<file path="src/rtl/ring_sched_pkg.sv">
// Shared constants and the rotating-priority pick function for the ring slot scheduler.
package ring_sched_pkg;

  localparam int N_REQ = 4;

  localparam logic [1:0] S_IDLE = 2'd0;
  localparam logic [1:0] S_BUSY = 2'd1;
  localparam logic [1:0] S_GAP  = 2'd2;

  // First set request at or above the one-hot pointer position, wrapping 3 -> 0.
  function automatic logic [1:0] rr_pick(input logic [N_REQ-1:0] req,
                                         input logic [N_REQ-1:0] ptr);
    logic [1:0] base;
    logic [1:0] cand;
    logic [1:0] win;
    logic       found;
    base  = 2'd0;
    for (int i = 0; i < N_REQ; i++) begin
      if (ptr[i]) base = i[1:0];
    end
    win   = base;
    found = 1'b0;
    for (int i = 0; i < N_REQ; i++) begin
      cand = base + i[1:0];
      if (!found && req[cand]) begin
        win   = cand;
        found = 1'b1;
      end
    end
    return win;
  endfunction

endpackage

</file>
<file path="src/rtl/decoder_2to4.sv">
// Binary-to-one-hot decoder; output forced to zero while clearn is low.
module decoder_2to4 (
  input  logic [1:0] idx,
  input  logic       clearn,
  output logic [3:0] dec
);

  assign dec = clearn ? (4'b0001 << idx) : 4'b0000;

endmodule

</file>
<file path="src/rtl/ring_slot_scheduler.sv">
// Round-robin slot scheduler for 4 requesters: grant one cycle after request, held
// until release or MAX_HOLD expiry, then one dead GAP cycle before the next grant.
module ring_slot_scheduler
  import ring_sched_pkg::*;
#(
  parameter int MAX_HOLD = 8,
  parameter int HOLD_W   = 4
) (
  input  logic             clk,
  input  logic             clear,
  input  logic             enable,
  input  logic [N_REQ-1:0] req,
  output logic [N_REQ-1:0] grant,
  output logic [1:0]       grant_idx,
  output logic             busy,
  output logic             timeout
);

  logic [1:0]        state;
  logic [N_REQ-1:0]  ptr;
  logic [HOLD_W-1:0] hold_cnt;
  logic [N_REQ-1:0]  next_ptr;
  logic              owner_req;
  logic              hold_done;

  assign next_ptr  = 4'b0001 << (grant_idx + 2'd1);
  assign owner_req = req[grant_idx];
  assign hold_done = (hold_cnt == HOLD_W'(MAX_HOLD - 1));

  always_ff @(posedge clk) begin
    if (clear) begin
      state     <= S_IDLE;
      ptr       <= 4'b0001;
      grant_idx <= 2'd0;
      busy      <= 1'b0;
      hold_cnt  <= '0;
      timeout   <= 1'b0;
    end else begin
      case (state)
        S_BUSY: begin
          // A release on the expiry cycle counts as normal, so timeout only if still requesting.
          if (!owner_req || hold_done) begin
            state   <= S_GAP;
            busy    <= 1'b0;
            timeout <= owner_req;
            ptr     <= next_ptr;
          end else begin
            hold_cnt <= hold_cnt + HOLD_W'(1);
          end
        end
        default: begin
          timeout <= 1'b0;
          if (enable && |req) begin
            state     <= S_BUSY;
            grant_idx <= rr_pick(req, ptr);
            busy      <= 1'b1;
            hold_cnt  <= '0;
          end else begin
            state <= S_IDLE;
          end
        end
      endcase
    end
  end

  decoder_2to4 u_grant_dec (
    .idx    (grant_idx),
    .clearn (busy),
    .dec    (grant)
  );

endmodule
</file>
<file path="config.mk">
export PLATFORM = asap7
export DESIGN_NAME = ring_slot_scheduler
export DESIGN_NICKNAME = d
export VERILOG_FILES = /design/src/rtl/ring_sched_pkg.sv /design/src/rtl/decoder_2to4.sv /design/src/rtl/ring_slot_scheduler.sv
export SDC_FILE = /design/constraint.sdc
export NUM_CORES = 1
export LEC_CHECK = 0
export BUFFER_PORTS_ARGS = -buffer_cell BUFx2_ASAP7_75t_R
export CAP_MARGIN = 25
export CORE_UTILIZATION = 40
export CORNER = BC
export CTS_BUF_LIST = BUFx4_ASAP7_75t_R BUFx8_ASAP7_75t_R
export DETAILED_ROUTE_END_ITERATION = 10
export HOLD_SLACK_MARGIN = 6.0
export PLACE_DENSITY = 0.63
export SLEW_MARGIN = 20
export SYNTH_ARGS = -nofsm -noshare
export SYNTH_HDL_FRONTEND = slang
export SYNTH_SLANG_ARGS = --single-unit
export TNS_END_PERCENT = 20
</file>
<file path="constraint.sdc">
# times in ps, capacitances in fF
create_clock -name clk -period 330 [get_ports clk]
set_input_delay 49.5 -clock clk [delete_from_list [all_inputs] [get_ports clk]]
set_output_delay 49.5 -clock clk [all_outputs]
set_load 1 [all_outputs]
</file>
Word-level counts from Yosys, hierarchy flattened
Cells that the tools add are included.
Widths: inputs -> output; s select.

word-level totals
  bits of input ports = 7
  flip-flop bits (word level) = 14
  output and inout port bits = 8
  logic and storage cells = 80

cells by class
  $lt $le $gt $ge = 5
  mux-type cells = 41
  reduce and logical (&&, ||, !) cells = 16
  bitwise operators = 1
  add/subtract/negate cells = 5
  shift-type cells = 2
  equality and inequality tests = 4

operators with widths
  kind                 count
  $mux 1               22
  $mux 2               10
  $mux 4               4
  $lt 2x3->1 const B   5
  $bmux 1 s2           5
  $reduce_and 2->1     4
  $shl 1x2->4 const A  2
  $add 2x1->2 const B  2
  $add 2x2->2 const B  2
  $add 4x1->4 const B  1
  $eq 4x3->1 const B   1
  $logic_and 1x1->1    4
  $logic_not 1->1      4
  $ne 2x2->1 const B   2
  $reduce_or 4->1      1
  $eq 2x1->1 const B   1
  $reduce_bool 2->1    1
  $reduce_or 2->1      1
  $logic_or 1x1->1     1
  $not 1->1            1

Longest topological paths before layout
Gate-level depths: netlist (run 1).

  word-level depth = 27
  depth in mapped cells = 7

Hierarchy
From an unflattened synthesis (run 1), not the netlist that was laid out.

second synthesis, totals
  cell total of the unflattened synthesis = 120
  area total of the unflattened synthesis = 13.501 um^2

by module, submodules not included
  module               cells an instance  instances  area each (um^2)
  ring_slot_scheduler  114                1          12.991
  decoder_2to4         6                  1          0.510

Worst setup path after synthesis (run 1)
No wires, ideal clock.

  kind = input-to-reg
  start = input req[2]
  end = register grant_idx[0]
  path buffers = 2
  path slack = 151.5 ps
  data arrival time = 163.4 ps
  library setup time = 15.0 ps
  cell stages on the path = 7
  path through = BUFx3 NOR2x1 AO221x1 BUFx2 OR3x1 AOI211x1 OR3x1

between the ends
  cells in the longest elaborated chain, start to end = 21

ends and longest elaborated chain
  item                          line                       RTL
  start: declaration            ring_slot_scheduler.sv:12  input logic [N_REQ-1:0] req,
  $bmux 1 s2                    ring_sched_pkg.sv:25       if (!found && req[cand]) begin
  $mux 1 (not written as such)  ring_sched_pkg.sv:25
  $mux 1                        ring_sched_pkg.sv:25
  $mux 1                        ring_slot_scheduler.sv:53  if (enable && |req) begin
  $mux 1                        ring_slot_scheduler.sv:39  case (state)
  $mux 1                        ring_slot_scheduler.sv:31  if (clear) begin
  $logic_not 1->1               ring_sched_pkg.sv:25
  $logic_and 1x1->1             ring_sched_pkg.sv:25
  [5 not listed]                n/a
  $logic_and 1x1->1             ring_sched_pkg.sv:25
  $mux 1                        ring_sched_pkg.sv:25
  $mux 1                        ring_slot_scheduler.sv:53
  $mux 1                        ring_slot_scheduler.sv:39
  $mux 1                        ring_slot_scheduler.sv:31
  $logic_not 1->1               ring_sched_pkg.sv:25
  $logic_and 1x1->1             ring_sched_pkg.sv:25
  $mux 2                        ring_sched_pkg.sv:25
  end signal: assignment        ring_slot_scheduler.sv:55  grant_idx <= rr_pick(req, ptr);
  end: declaration              ring_slot_scheduler.sv:14  output logic [1:0] grant_idx,

Several ways; a longest one is shown, not always the timed one. The select of a mux whose other input is x is not followed.
A chain may end at the register's enable or synchronous reset.

Final worst setup path (run 1)
  start = register grant_idx[0]
  end = output grant[1]

between the ends
  cells in the longest elaborated chain, start to end = 2

ends and longest elaborated chain
  item              line                       RTL
  $shl 1x2->4       decoder_2to4.sv:8          assign dec = clearn ? (4'b0001 << idx) : 4'b0000;
  $mux 4            decoder_2to4.sv:8
  end: declaration  ring_slot_scheduler.sv:13  output logic [N_REQ-1:0] grant,

Every way passes these cells.

==> results of run 1 <==
-- metal layers --
| layer | GRT usage, % | wire length [µm] | vias up |
|---|---|---|---|
| M7 | 0 | 0 | - |
| M6 | 0 | 0 | 0 |
| M1 | - | - | 442 |
| M4 | 1.88 | 27 | 13 |
| M2 | 14.5 | 111 | 558 |
| M3 | 10.1 | 117 | 62 |
| M5 | 1.51 | 5 | 0 |
-- cells by family after synthesis --
| group | after synthesis |
|---|---|
| flip-flops | 13 |
| AO/OA/AOI/OAI | 32 |
| buffers and inverters | 25 |
| AND/OR/NAND/NOR | 48 |
-- state kept, by name (all words and copies together) (netlist names) --
name and count:
busy 1, grant_idx 2, hold_cnt 4, ptr 3, state 2, timeout 1
-- cell type report --
class                           count  area [µm²]  area share (%)
Clock buffer                        3       0.306            1.98
Clock inverter                      1      0.0583           0.378
Inverter                           19       0.860            5.57
Multi-Input combinational cell     80        8.18            53.0
Sequential cell                    13        3.79            24.6
Tap cell                           42        1.22            7.93
Timing Repair Buffer               14        1.02            6.61
-- cells in the mapped netlist (2+ instances only) --
| cell type | instances | area share (%) |
|---|---|---|
| OR3x1 | 7 | 4.6 |
| AO32x1 | 6 | 5.2 |
| NAND2x1 | 6 | 3.9 |
| AND2x2 | 4 | 2.6 |
| BUFx6f | 2 | 2.2 |
| NOR2x1 | 9 | 5.9 |
| AO221x1 | 3 | 3.3 |
| AO21x1 | 6 | 3.9 |
| INVx1 | 18 | 5.9 |
| DFFHQNx1 | 13 | 28 |
| BUFx3 | 3 | 2.0 |
| OA211x2 | 6 | 5.2 |
| OA21x2 | 5 | 3.8 |
| OR2x2 | 4 | 2.6 |
| AND4x1 | 3 | 2.3 |
| AND3x1 | 11 | 7.2 |
| AOI21x1 | 2 | 1.7 |
-- critical path, stage by stage (launching register included) --
cell      delay [ps]
DFFHQNx1          59
INVx1             25
AND3x1            20
BUFx2             14
-- stage by stage --
| stage | power [W] | cells | area, µm² | util [%] | setup slack, ps |
|---|---|---|---|---|---|
| floorplan | 0.000105 | 118 | 13.5 | - | 152 |
| global placement | 0.000110 | 168 | 15.1 | 46.5 | 139 |
| detailed placement | 0.000110 | 168 | 15.1 | 46.5 | 135 |
| CTS | 0.000154 | 172 | 15.4 | 47.6 | 125 |
| global route | 0.000159 | 172 | 15.4 | 47.6 | 118 |
| finish | 0.000154 | 172 | 15.4 | 47.6 | 125 |
-- power by group through the flow --
| stage | sequential [W] | combinational (W) | clock, W |
|---|---|---|---|
| global placement | 0.0000707 | 0.0000394 | 0 |
| detailed placement | 0.0000708 | 0.0000396 | 0 |
| finish | 0.0000689 | 0.0000397 | 0.0000450 |
| global route | 0.0000692 | 0.0000417 | 0.0000480 |
| CTS | 0.0000688 | 0.0000398 | 0.0000456 |
| floorplan | 0.0000679 | 0.0000375 | 0 |
-- worst max path at each step --
stage / startpoint / to / slack [ps] / depth (start not counted)
finish: grant_idx[0]$_SDFFE_PP0P_ / grant[1] / 125 / 3
global route: grant_idx[0]$_SDFFE_PP0P_ / grant[1] / 118 / 3
CTS: grant_idx[0]$_SDFFE_PP0P_ / grant[1] / 125 / 3
detailed placement: req[0] / grant_idx[0]$_SDFFE_PP0P_ / 135 / 6
global placement: req[0] / grant_idx[0]$_SDFFE_PP0P_ / 139 / 6
floorplan: req[2] / grant_idx[0]$_SDFFE_PP0P_ / 152 / 7
==> qor.csv, run 1 <==
metric,value,unit
max_freq,4870,MHz
hpwlAfterDp,204,µm
setup-violations-final,0,
rsz0062_at_grt,no,
rows,21,
final_nets,138,
hold_start,clear,
synth_flop_cell,DFFHQNx1,
grt_usage,5.70,%
drt_iter0_markers,83,
cts_tree,done,
p_sw_share,31.3,%
whs_endpoint,state[0]$_SDFFE_PP0P_,
path_clk_slew,14,ps
cts_hold_buffers,0,
die_area,60.8,µm²
r2r-start,grant_idx[0]$_SDFFE_PP0P_,
synth_fa_ha_area_share,0,%
postSynthCellCount,118,
place.gp.congestion,0.510,
grt_pass1_vias,1018,
ys_seq_elements,13,
fin_crit_sh,62.2,%
ir_drop,0.00436,V
clk_latency,37,ps
fin_skew,1.62,ps
cts-root-buf,BUFx4,
wl,261,µm
internal-power,0.000105,W
die_h,7.80,µm
pwr_density_cell,9950,nW/µm²
most-common-layout-cells,"INVx1 (18), BUFx2 (14), DFFHQNx1 (13)",
power_leakage,9.21,nW
clock_sinks,13,
antenna_cells,0,
n_fill_cell,181,
yosysWarnings,1,
drive_above_1_share,30.8,%
power_frac_comb,25.8,%
synth-compound-area-share,28.0,%
cts_buffer_depth,2,
synth_xor_area_share,0,%
cts_resized,0,
drv_cap,0,
syn-num-nets,125,
slew_violations,0,
status,completed,
grt_pass1_wl,440,µm
cp_max_fo,10,
io_pins,15,
hold_viol,0,
yosys.area_share.simple,32.8,%
p_switching,0.0000481,W
via_per_inst,6.25,
period_needed,205,ps
worst_setup_path_start_kind,flop,
finalSetupTns,0,ps
avgSynthCellArea,0.114,µm²
hold_depth,2,
ys_seq_area_share,28.2,%
cts_buffers,3,
die_x,7.80,µm
end_kind,primary output,
clockPowerShare,29.3,%
wl_per_cell,1.52,µm
ys_async_sr_fraction,0,%
port_buffers,14,
route.detailed.drc,0,
drtPass1Iterations,4,
worstPathRequired,281,ps
vias,1075,
worstPathArrival,156,ps
area_growth,14.7,%
start_util,41.5,%
crit_type,reg -> out,
antenna_left,0,
cts_setup_buffers,0,
synth_comb_area_leader,simple AND/OR/NAND/NOR gates,
syn_area,13.5,µm²
reg2reg_to,hold_cnt[2]$_SDFFE_PP0P_,
worst_slew_pin_slew,59.8,ps
p_seq_share,44.8,%
htreeDepth,1,
reg2regPathDepth,5,
grt_max_degree,11,
overflow,0,
r2r_setup_slack,150,ps
final_common_cell,INVx1,
core,32.5,µm²
min_path_type,in -> reg,
synth.distinct_cells,27,
relSlewSlack,81.3,%
timing.hold.ws,20.3,ps
Power figures use the tool's default switching activity.
==> inputs of run 2 (changes only) <==
--- a/config.mk
+++ b/config.mk
@@ -12,7 +12,7 @@
 export CTS_BUF_LIST = BUFx4_ASAP7_75t_R BUFx8_ASAP7_75t_R
 export DETAILED_ROUTE_END_ITERATION = 10
 export HOLD_SLACK_MARGIN = 6.0
-export PLACE_DENSITY = 0.63
+export PLACE_DENSITY = 0.65
 export SLEW_MARGIN = 20
 export SYNTH_ARGS = -nofsm -noshare
 export SYNTH_HDL_FRONTEND = slang
==> constraint.sdc (replaced) <==
# times in ps, capacitances in fF
create_clock -name clk -period 165 [get_ports clk]
set_input_delay 24.75 -clock clk [delete_from_list [all_inputs] [get_ports clk]]
set_output_delay 24.75 -clock clk [all_outputs]
set_load 1 [all_outputs]
==> run 2 against run 1 <==
Net effect:
- the run now ends with setup timing unresolved
- worst hold slack worse by 13 ps
- sequential cell count stayed put
- final area is 13% higher
- critical endpoint is now hold_cnt[2]$_SDFFE_PP0P_
- highest routed layer unchanged
==> qor.csv, run 2 (synthesis results as in run 1) <==
metric,value,unit,change
grt_pass1_vias,1119,,+9.9%
cts_buffer_depth,2,,unchanged
clockPowerShare,27.0,%,-2.3 points
p_switching,0.0000978,W,+100%
ir_drop,0.00538,V,+24%
end_kind,flop,,
place.gp.congestion,0.515,,+1.1%
clock_sinks,13,,unchanged
rsz0062_at_grt,yes,,
worstPathRequired,194,ps,-87 ps
pwr_density_cell,18600,nW/µm²,+87%
violations,setup timing,,
highest_layer,M5,,
cts-root-buf,BUFx4,,
setup-violations-final,5,,+5
start_util,41.5,%,unchanged
min_path_type,in -> reg,,
drtPass1Iterations,4,,unchanged
hold_viol,0,,unchanged
worstPathArrival,197,ps,+41 ps
route.detailed.drc,0,,unchanged
antenna_cells,0,,unchanged
p_seq_share,40.8,%,-4.0 points
drive_above_1_share,41.3,%,+11 points
reg2regPathDepth,6,,+1
final_cells,192,,+12%
wl,278,µm,+6.5%
die_h,7.80,µm,unchanged
status,finished with violations,,
p_sw_share,30.2,%,-1.1 points
wl_m2,112,µm,+0.90%
via_per_inst,6.28,,+0.42%
period_needed,168,ps,
max_freq,5940,MHz,
cts_buffers,3,,unchanged
htreeDepth,1,,unchanged
cp_max_fo,6,,-4
internal-power,0.000226,W,+110%
worst_slack,-3.33,ps,-128 ps
hpwlAfterDp,221,µm,+8.6%
die_x,7.80,µm,unchanged
cts_tree,done,,
grt_usage,5.96,%,+0.26 points
wl_per_cell,1.45,µm,-4.6%
die_area,60.8,µm²,unchanged
slew_violations,0,,unchanged
worst_setup_path_start_kind,flop,,
hold_depth,3,,+1
rows,21,,unchanged
power_frac_comb,32.2,%,+6.4 points
dpl-instance-area,16.6,µm²,+10%
antenna_left,0,,unchanged
grt_max_degree,9,,-2
wl_m3,132,µm,+13%
most-common-layout-cells,"BUFx3 (18), INVx1 (17), BUFx2 (13)",,
path_clk_slew,14,ps,about the same
drv_cap,0,,unchanged
drt_iter0_markers,48,,-42%
worst_slew_pin_slew,44.0,ps,-15.8 ps
clk_latency,37,ps,about the same
overflow,0,,unchanged
regMostFlops,hold_cnt,,
post-place-cells,185,,+10%
grt_pass1_wl,458,µm,+4.1%
crit_type,reg -> reg,,
final_area,17.4,µm²,+13%
fin_skew,1.87,ps,+0.248 ps
relSlewSlack,86.2,%,+4.9 points
area_growth,29.5,%,
reg.largest.list,"hold_cnt x4, ptr x3",,
core,32.5,µm²,unchanged
fin_crit_sh,102,%,
final_nets,158,,+14%
power_leakage,12.0,nW,+30%
final_common_cell,BUFx3,,
vias,1205,,+12%
io_pins,15,,unchanged
largest_reg_flops,4,,unchanged
wl_m4,25,µm,-7.4%
port_buffers,14,,unchanged
-- run 2: area by class of cell --
class | instances | area [µm²]
clock buffer | 3 | 0.306
timing repair buffer | 34 | 2.96
fill | 190 | 15.0
sequential | 13 | 3.81
inverter | 19 | 0.889
tap | 42 | 1.22
multi-input combinational | 80 | 8.18
clock inverter | 1 | 0.0583
-- run 2: metal layers --
metal	global-route usage (%)	up-vias
M7	0	-
M6	0	0
M5	2.02	0
M4	2.22	12
M3	11.7	64
M2	13.3	647
M1	-	482
-- run 2: final timing paths --
kind	to	start	slack, ps
max	hold_cnt[2]$_SDFFE_PP0P_	grant_idx[0]$_SDFFE_PP0P_	-3
max reg2reg	hold_cnt[2]$_SDFFE_PP0P_	grant_idx[0]$_SDFFE_PP0P_	-3
min	state[0]$_SDFFE_PP0P_	clear	8
min reg2reg	hold_cnt[3]$_SDFFE_PP0P_	hold_cnt[3]$_SDFFE_PP0P_	37
-- run 2: metrics by stage --
step	hold WS (ps)	util, %	total power [W]	setup TNS [ps]	setup slack, ps
floorplan	19.5	-	0.000211	-1.54	-1.48
detailed placement	36.0	51.3	0.000235	-1.20	-1.20
global placement	35.8	51.3	0.000235	0	1.88
CTS	7.50	53.1	0.000324	-5.17	-2.78
global route	7.50	53.7	0.000334	-31.0	-6.84
finish	7.66	53.7	0.000324	-10.0	-3.33
-- run 2: repair_timing --
item                       4_1_cts  5_1_grt
pin swaps                        1        8
hold endpoints to repair         1        0
hold buffers                     1        0
setup endpoints to repair        2       10
gates resized for setup          1        6
gates cloned                     0        0
setup buffers                    1        1
-- run 2: worst max-delay path, stage by stage (launching register included) --
cell and delay, ps:
DFFHQNx1 40, BUFx3 18, NAND2x1 6, OA211x2 30, OR4x2 39, AND3x1 19
NOR3x1 8
-- run 2: power by group through the flow --
stage / combinational [W] / clock (W) / sequential [W]
after global placement: 0.0000979 / 0 / 0.000137
after detailed placement: 0.0000983 / 0 / 0.000137
after CTS: 0.000103 / 0.0000893 / 0.000132
after global routing: 0.000109 / 0.0000929 / 0.000133
after floorplan: 0.0000750 / 0 / 0.000136
final: 0.000104 / 0.0000874 / 0.000132
==> inputs of run 3 (changes only) <==
--- a/config.mk
+++ b/config.mk
@@ -9,10 +9,10 @@
 export CAP_MARGIN = 25
 export CORE_UTILIZATION = 40
 export CORNER = BC
-export CTS_BUF_LIST = BUFx4_ASAP7_75t_R BUFx8_ASAP7_75t_R
 export DETAILED_ROUTE_END_ITERATION = 10
+export GPL_TIMING_DRIVEN = 0
 export HOLD_SLACK_MARGIN = 6.0
-export PLACE_DENSITY = 0.65
+export PLACE_DENSITY_LB_ADDON = 0.3
 export SLEW_MARGIN = 20
 export SYNTH_ARGS = -nofsm -noshare
 export SYNTH_HDL_FRONTEND = slang
==> run 3 against run 2 <==
Net effect:
- the flow still finishes with violations (setup timing)
- first-iteration DRC count grew 10%
- via count shrank 7.9%
- sequential share of layout area grew 1.5 points
- setup slack gained 0.43 ps
- worst hold slack gained 6.5 ps
==> qor.csv, run 3 (synthesis results as in run 1) <==
metric,value,unit,change
preCtsSetupSlack,-8.15,ps,-6.95 ps
relSlewSlack,87.7,%,+1.5 points
drtPass1Iterations,3,,-1
die_area,60.8,µm²,unchanged
wl_m2,105,µm,-6.3%
clk_latency,31,ps,-6 ps
cts-root-buf,BUFx2,,
n_fill_cell,190,,unchanged
largest_reg_flops,4,,unchanged
rsz0062_at_grt,yes,,
worst_setup_path_start_kind,flop,,
place.gp.congestion,0.531,,+3.1%
setup-violations-final,3,,-2
area_growth,21.1,%,
fin_crit_sh,102,%,-0.26 points
total_power,0.000299,W,-7.6%
fin_skew,2.18,ps,+0.314 ps
via_per_inst,6.13,,-2.3%
reg.largest.list,"hold_cnt x4, ptr x3",,
period_needed,168,ps,-0.435 ps
worstPathArrival,190,ps,-7 ps
ir_drop,0.00583,V,+8.3%
htreeDepth,1,,unchanged
drt_iter0_markers,53,,+10%
wl_per_cell,1.46,µm,+0.74%
final_nets,147,,-7.0%
wl,264,µm,-5.0%
clock_sinks,13,,unchanged
fin_util,50.2,%,-3.5 points
vias,1110,,-7.9%
highest_layer,M5,,
start_util,41.5,%,unchanged
end_kind,flop,,
wl_m4,24,µm,-4.0%
drv_cap,0,,unchanged
grt_pass1_vias,1083,,-3.2%
grt_usage,5.61,%,-0.35 points
antenna_left,0,,unchanged
power_leakage,10.4,nW,-13%
overflow,0,,unchanged
port_buffers,12,,-2
antenna_cells,0,,unchanged
max_freq,5960,MHz,+0.26%
min_path_type,in -> reg,,
hold_viol,0,,unchanged
drive_above_1_share,36.7,%,-4.6 points
io_pins,15,,unchanged
crit_type,reg -> reg,,
most-common-layout-cells,"BUFx2 (18), INVx1 (17), DFFHQNx1 (12)",,
rows,21,,unchanged
route.detailed.drc,0,,unchanged
cts_buffers,3,,unchanged
grt_max_degree,11,,+2
path_clk_slew,19,ps,+5 ps
core,32.5,µm²,unchanged
worst_slew_pin_slew,39.3,ps,-4.72 ps
cts_tree,done,,
pwr_density_cell,18400,nW/µm²,-1.3%
worst_slack,-2.90,ps,+0.435 ps
violations,setup timing,,
die_x,7.80,µm,unchanged
regMostFlops,hold_cnt,,
slew_violations,0,,unchanged
status,finished with violations,,
cp_max_fo,7,,+1
die_h,7.80,µm,unchanged
final_common_cell,BUFx2,,
cts_buffer_depth,2,,unchanged
worstPathRequired,187,ps,-7 ps
grt_pass1_wl,440,µm,-3.9%
hpwlAfterDp,199,µm,-10%
timing.hold.ws,14.1,ps,+6.47 ps
wl_m3,128,µm,-3.0%
## run 3: cell types whose count changed in the layout (fill, tap and decap cells not counted), sizes merged
cell,change
BUF,-10
INV,-1
## run 3: critical path, cell delays in order, from the launching register on
cell and delay, ps:
DFFHQNx1 41, BUFx6f 16, NAND2x1 7, OA211x2 29, OR4x2 38, AND3x1 19
NOR3x1 8
## run 3: final timing paths
path	from	endpoint	slack (ps)	cells past startpoint
worst max-delay path	grant_idx[0]$_SDFFE_PP0P_	hold_cnt[2]$_SDFFE_PP0P_	-3	6
worst min register to register	hold_cnt[3]$_SDFFE_PP0P_	hold_cnt[3]$_SDFFE_PP0P_	37	1
worst min-delay path	clear	state[0]$_SDFFE_PP0P_	14	3
worst max register to register	grant_idx[0]$_SDFFE_PP0P_	hold_cnt[2]$_SDFFE_PP0P_	-3	6
## run 3: routing by layer
metal	global-route usage (%)	up-vias
M2	12.3	575
M3	11.6	64
M7	0	-
M5	1.01	0
M1	-	460
M6	0	0
M4	2.29	11
## run 3: area by class of cell
cell class | count | area, µm² | area share (%)
plain buffers | 6 | 0.627 | 3.85
clock buffers | 4 | 0.292 | 1.79
inverters | 19 | 0.875 | 5.37
multi-input cells | 80 | 8.18 | 50.2
flip-flops and latches | 13 | 3.81 | 23.3
well taps | 42 | 1.22 | 7.51
repair buffers | 17 | 1.30 | 7.96
## run 3: power breakdown
part	switching (W)	internal, W	leakage [nW]
sequential	0.00000448	0.000127	2.17
clock	0.0000398	0.0000323	0.174
combinational	0.0000492	0.0000462	8.07
total	0.0000935	0.000206	10.4
## run 3: repair_timing
item	in CTS	in global routing
gates resized for setup	1	0
hold buffers	1	0
hold endpoints to repair	1	0
endpoints found under the setup margin	9	8
setup buffers	4	0
pin swaps	5	5
## run 3: through the flow
step | TNS [ps] | instance area, µm² | std cells
after global routing | -20.9 | 16.3 | 181
after detailed placement | -48.9 | 15.6 | 172
after CTS | -7.15 | 16.3 | 181
after global placement | -44.0 | 15.6 | 172
final | -6.12 | 16.3 | 181
after floorplan | -1.54 | 13.5 | 118
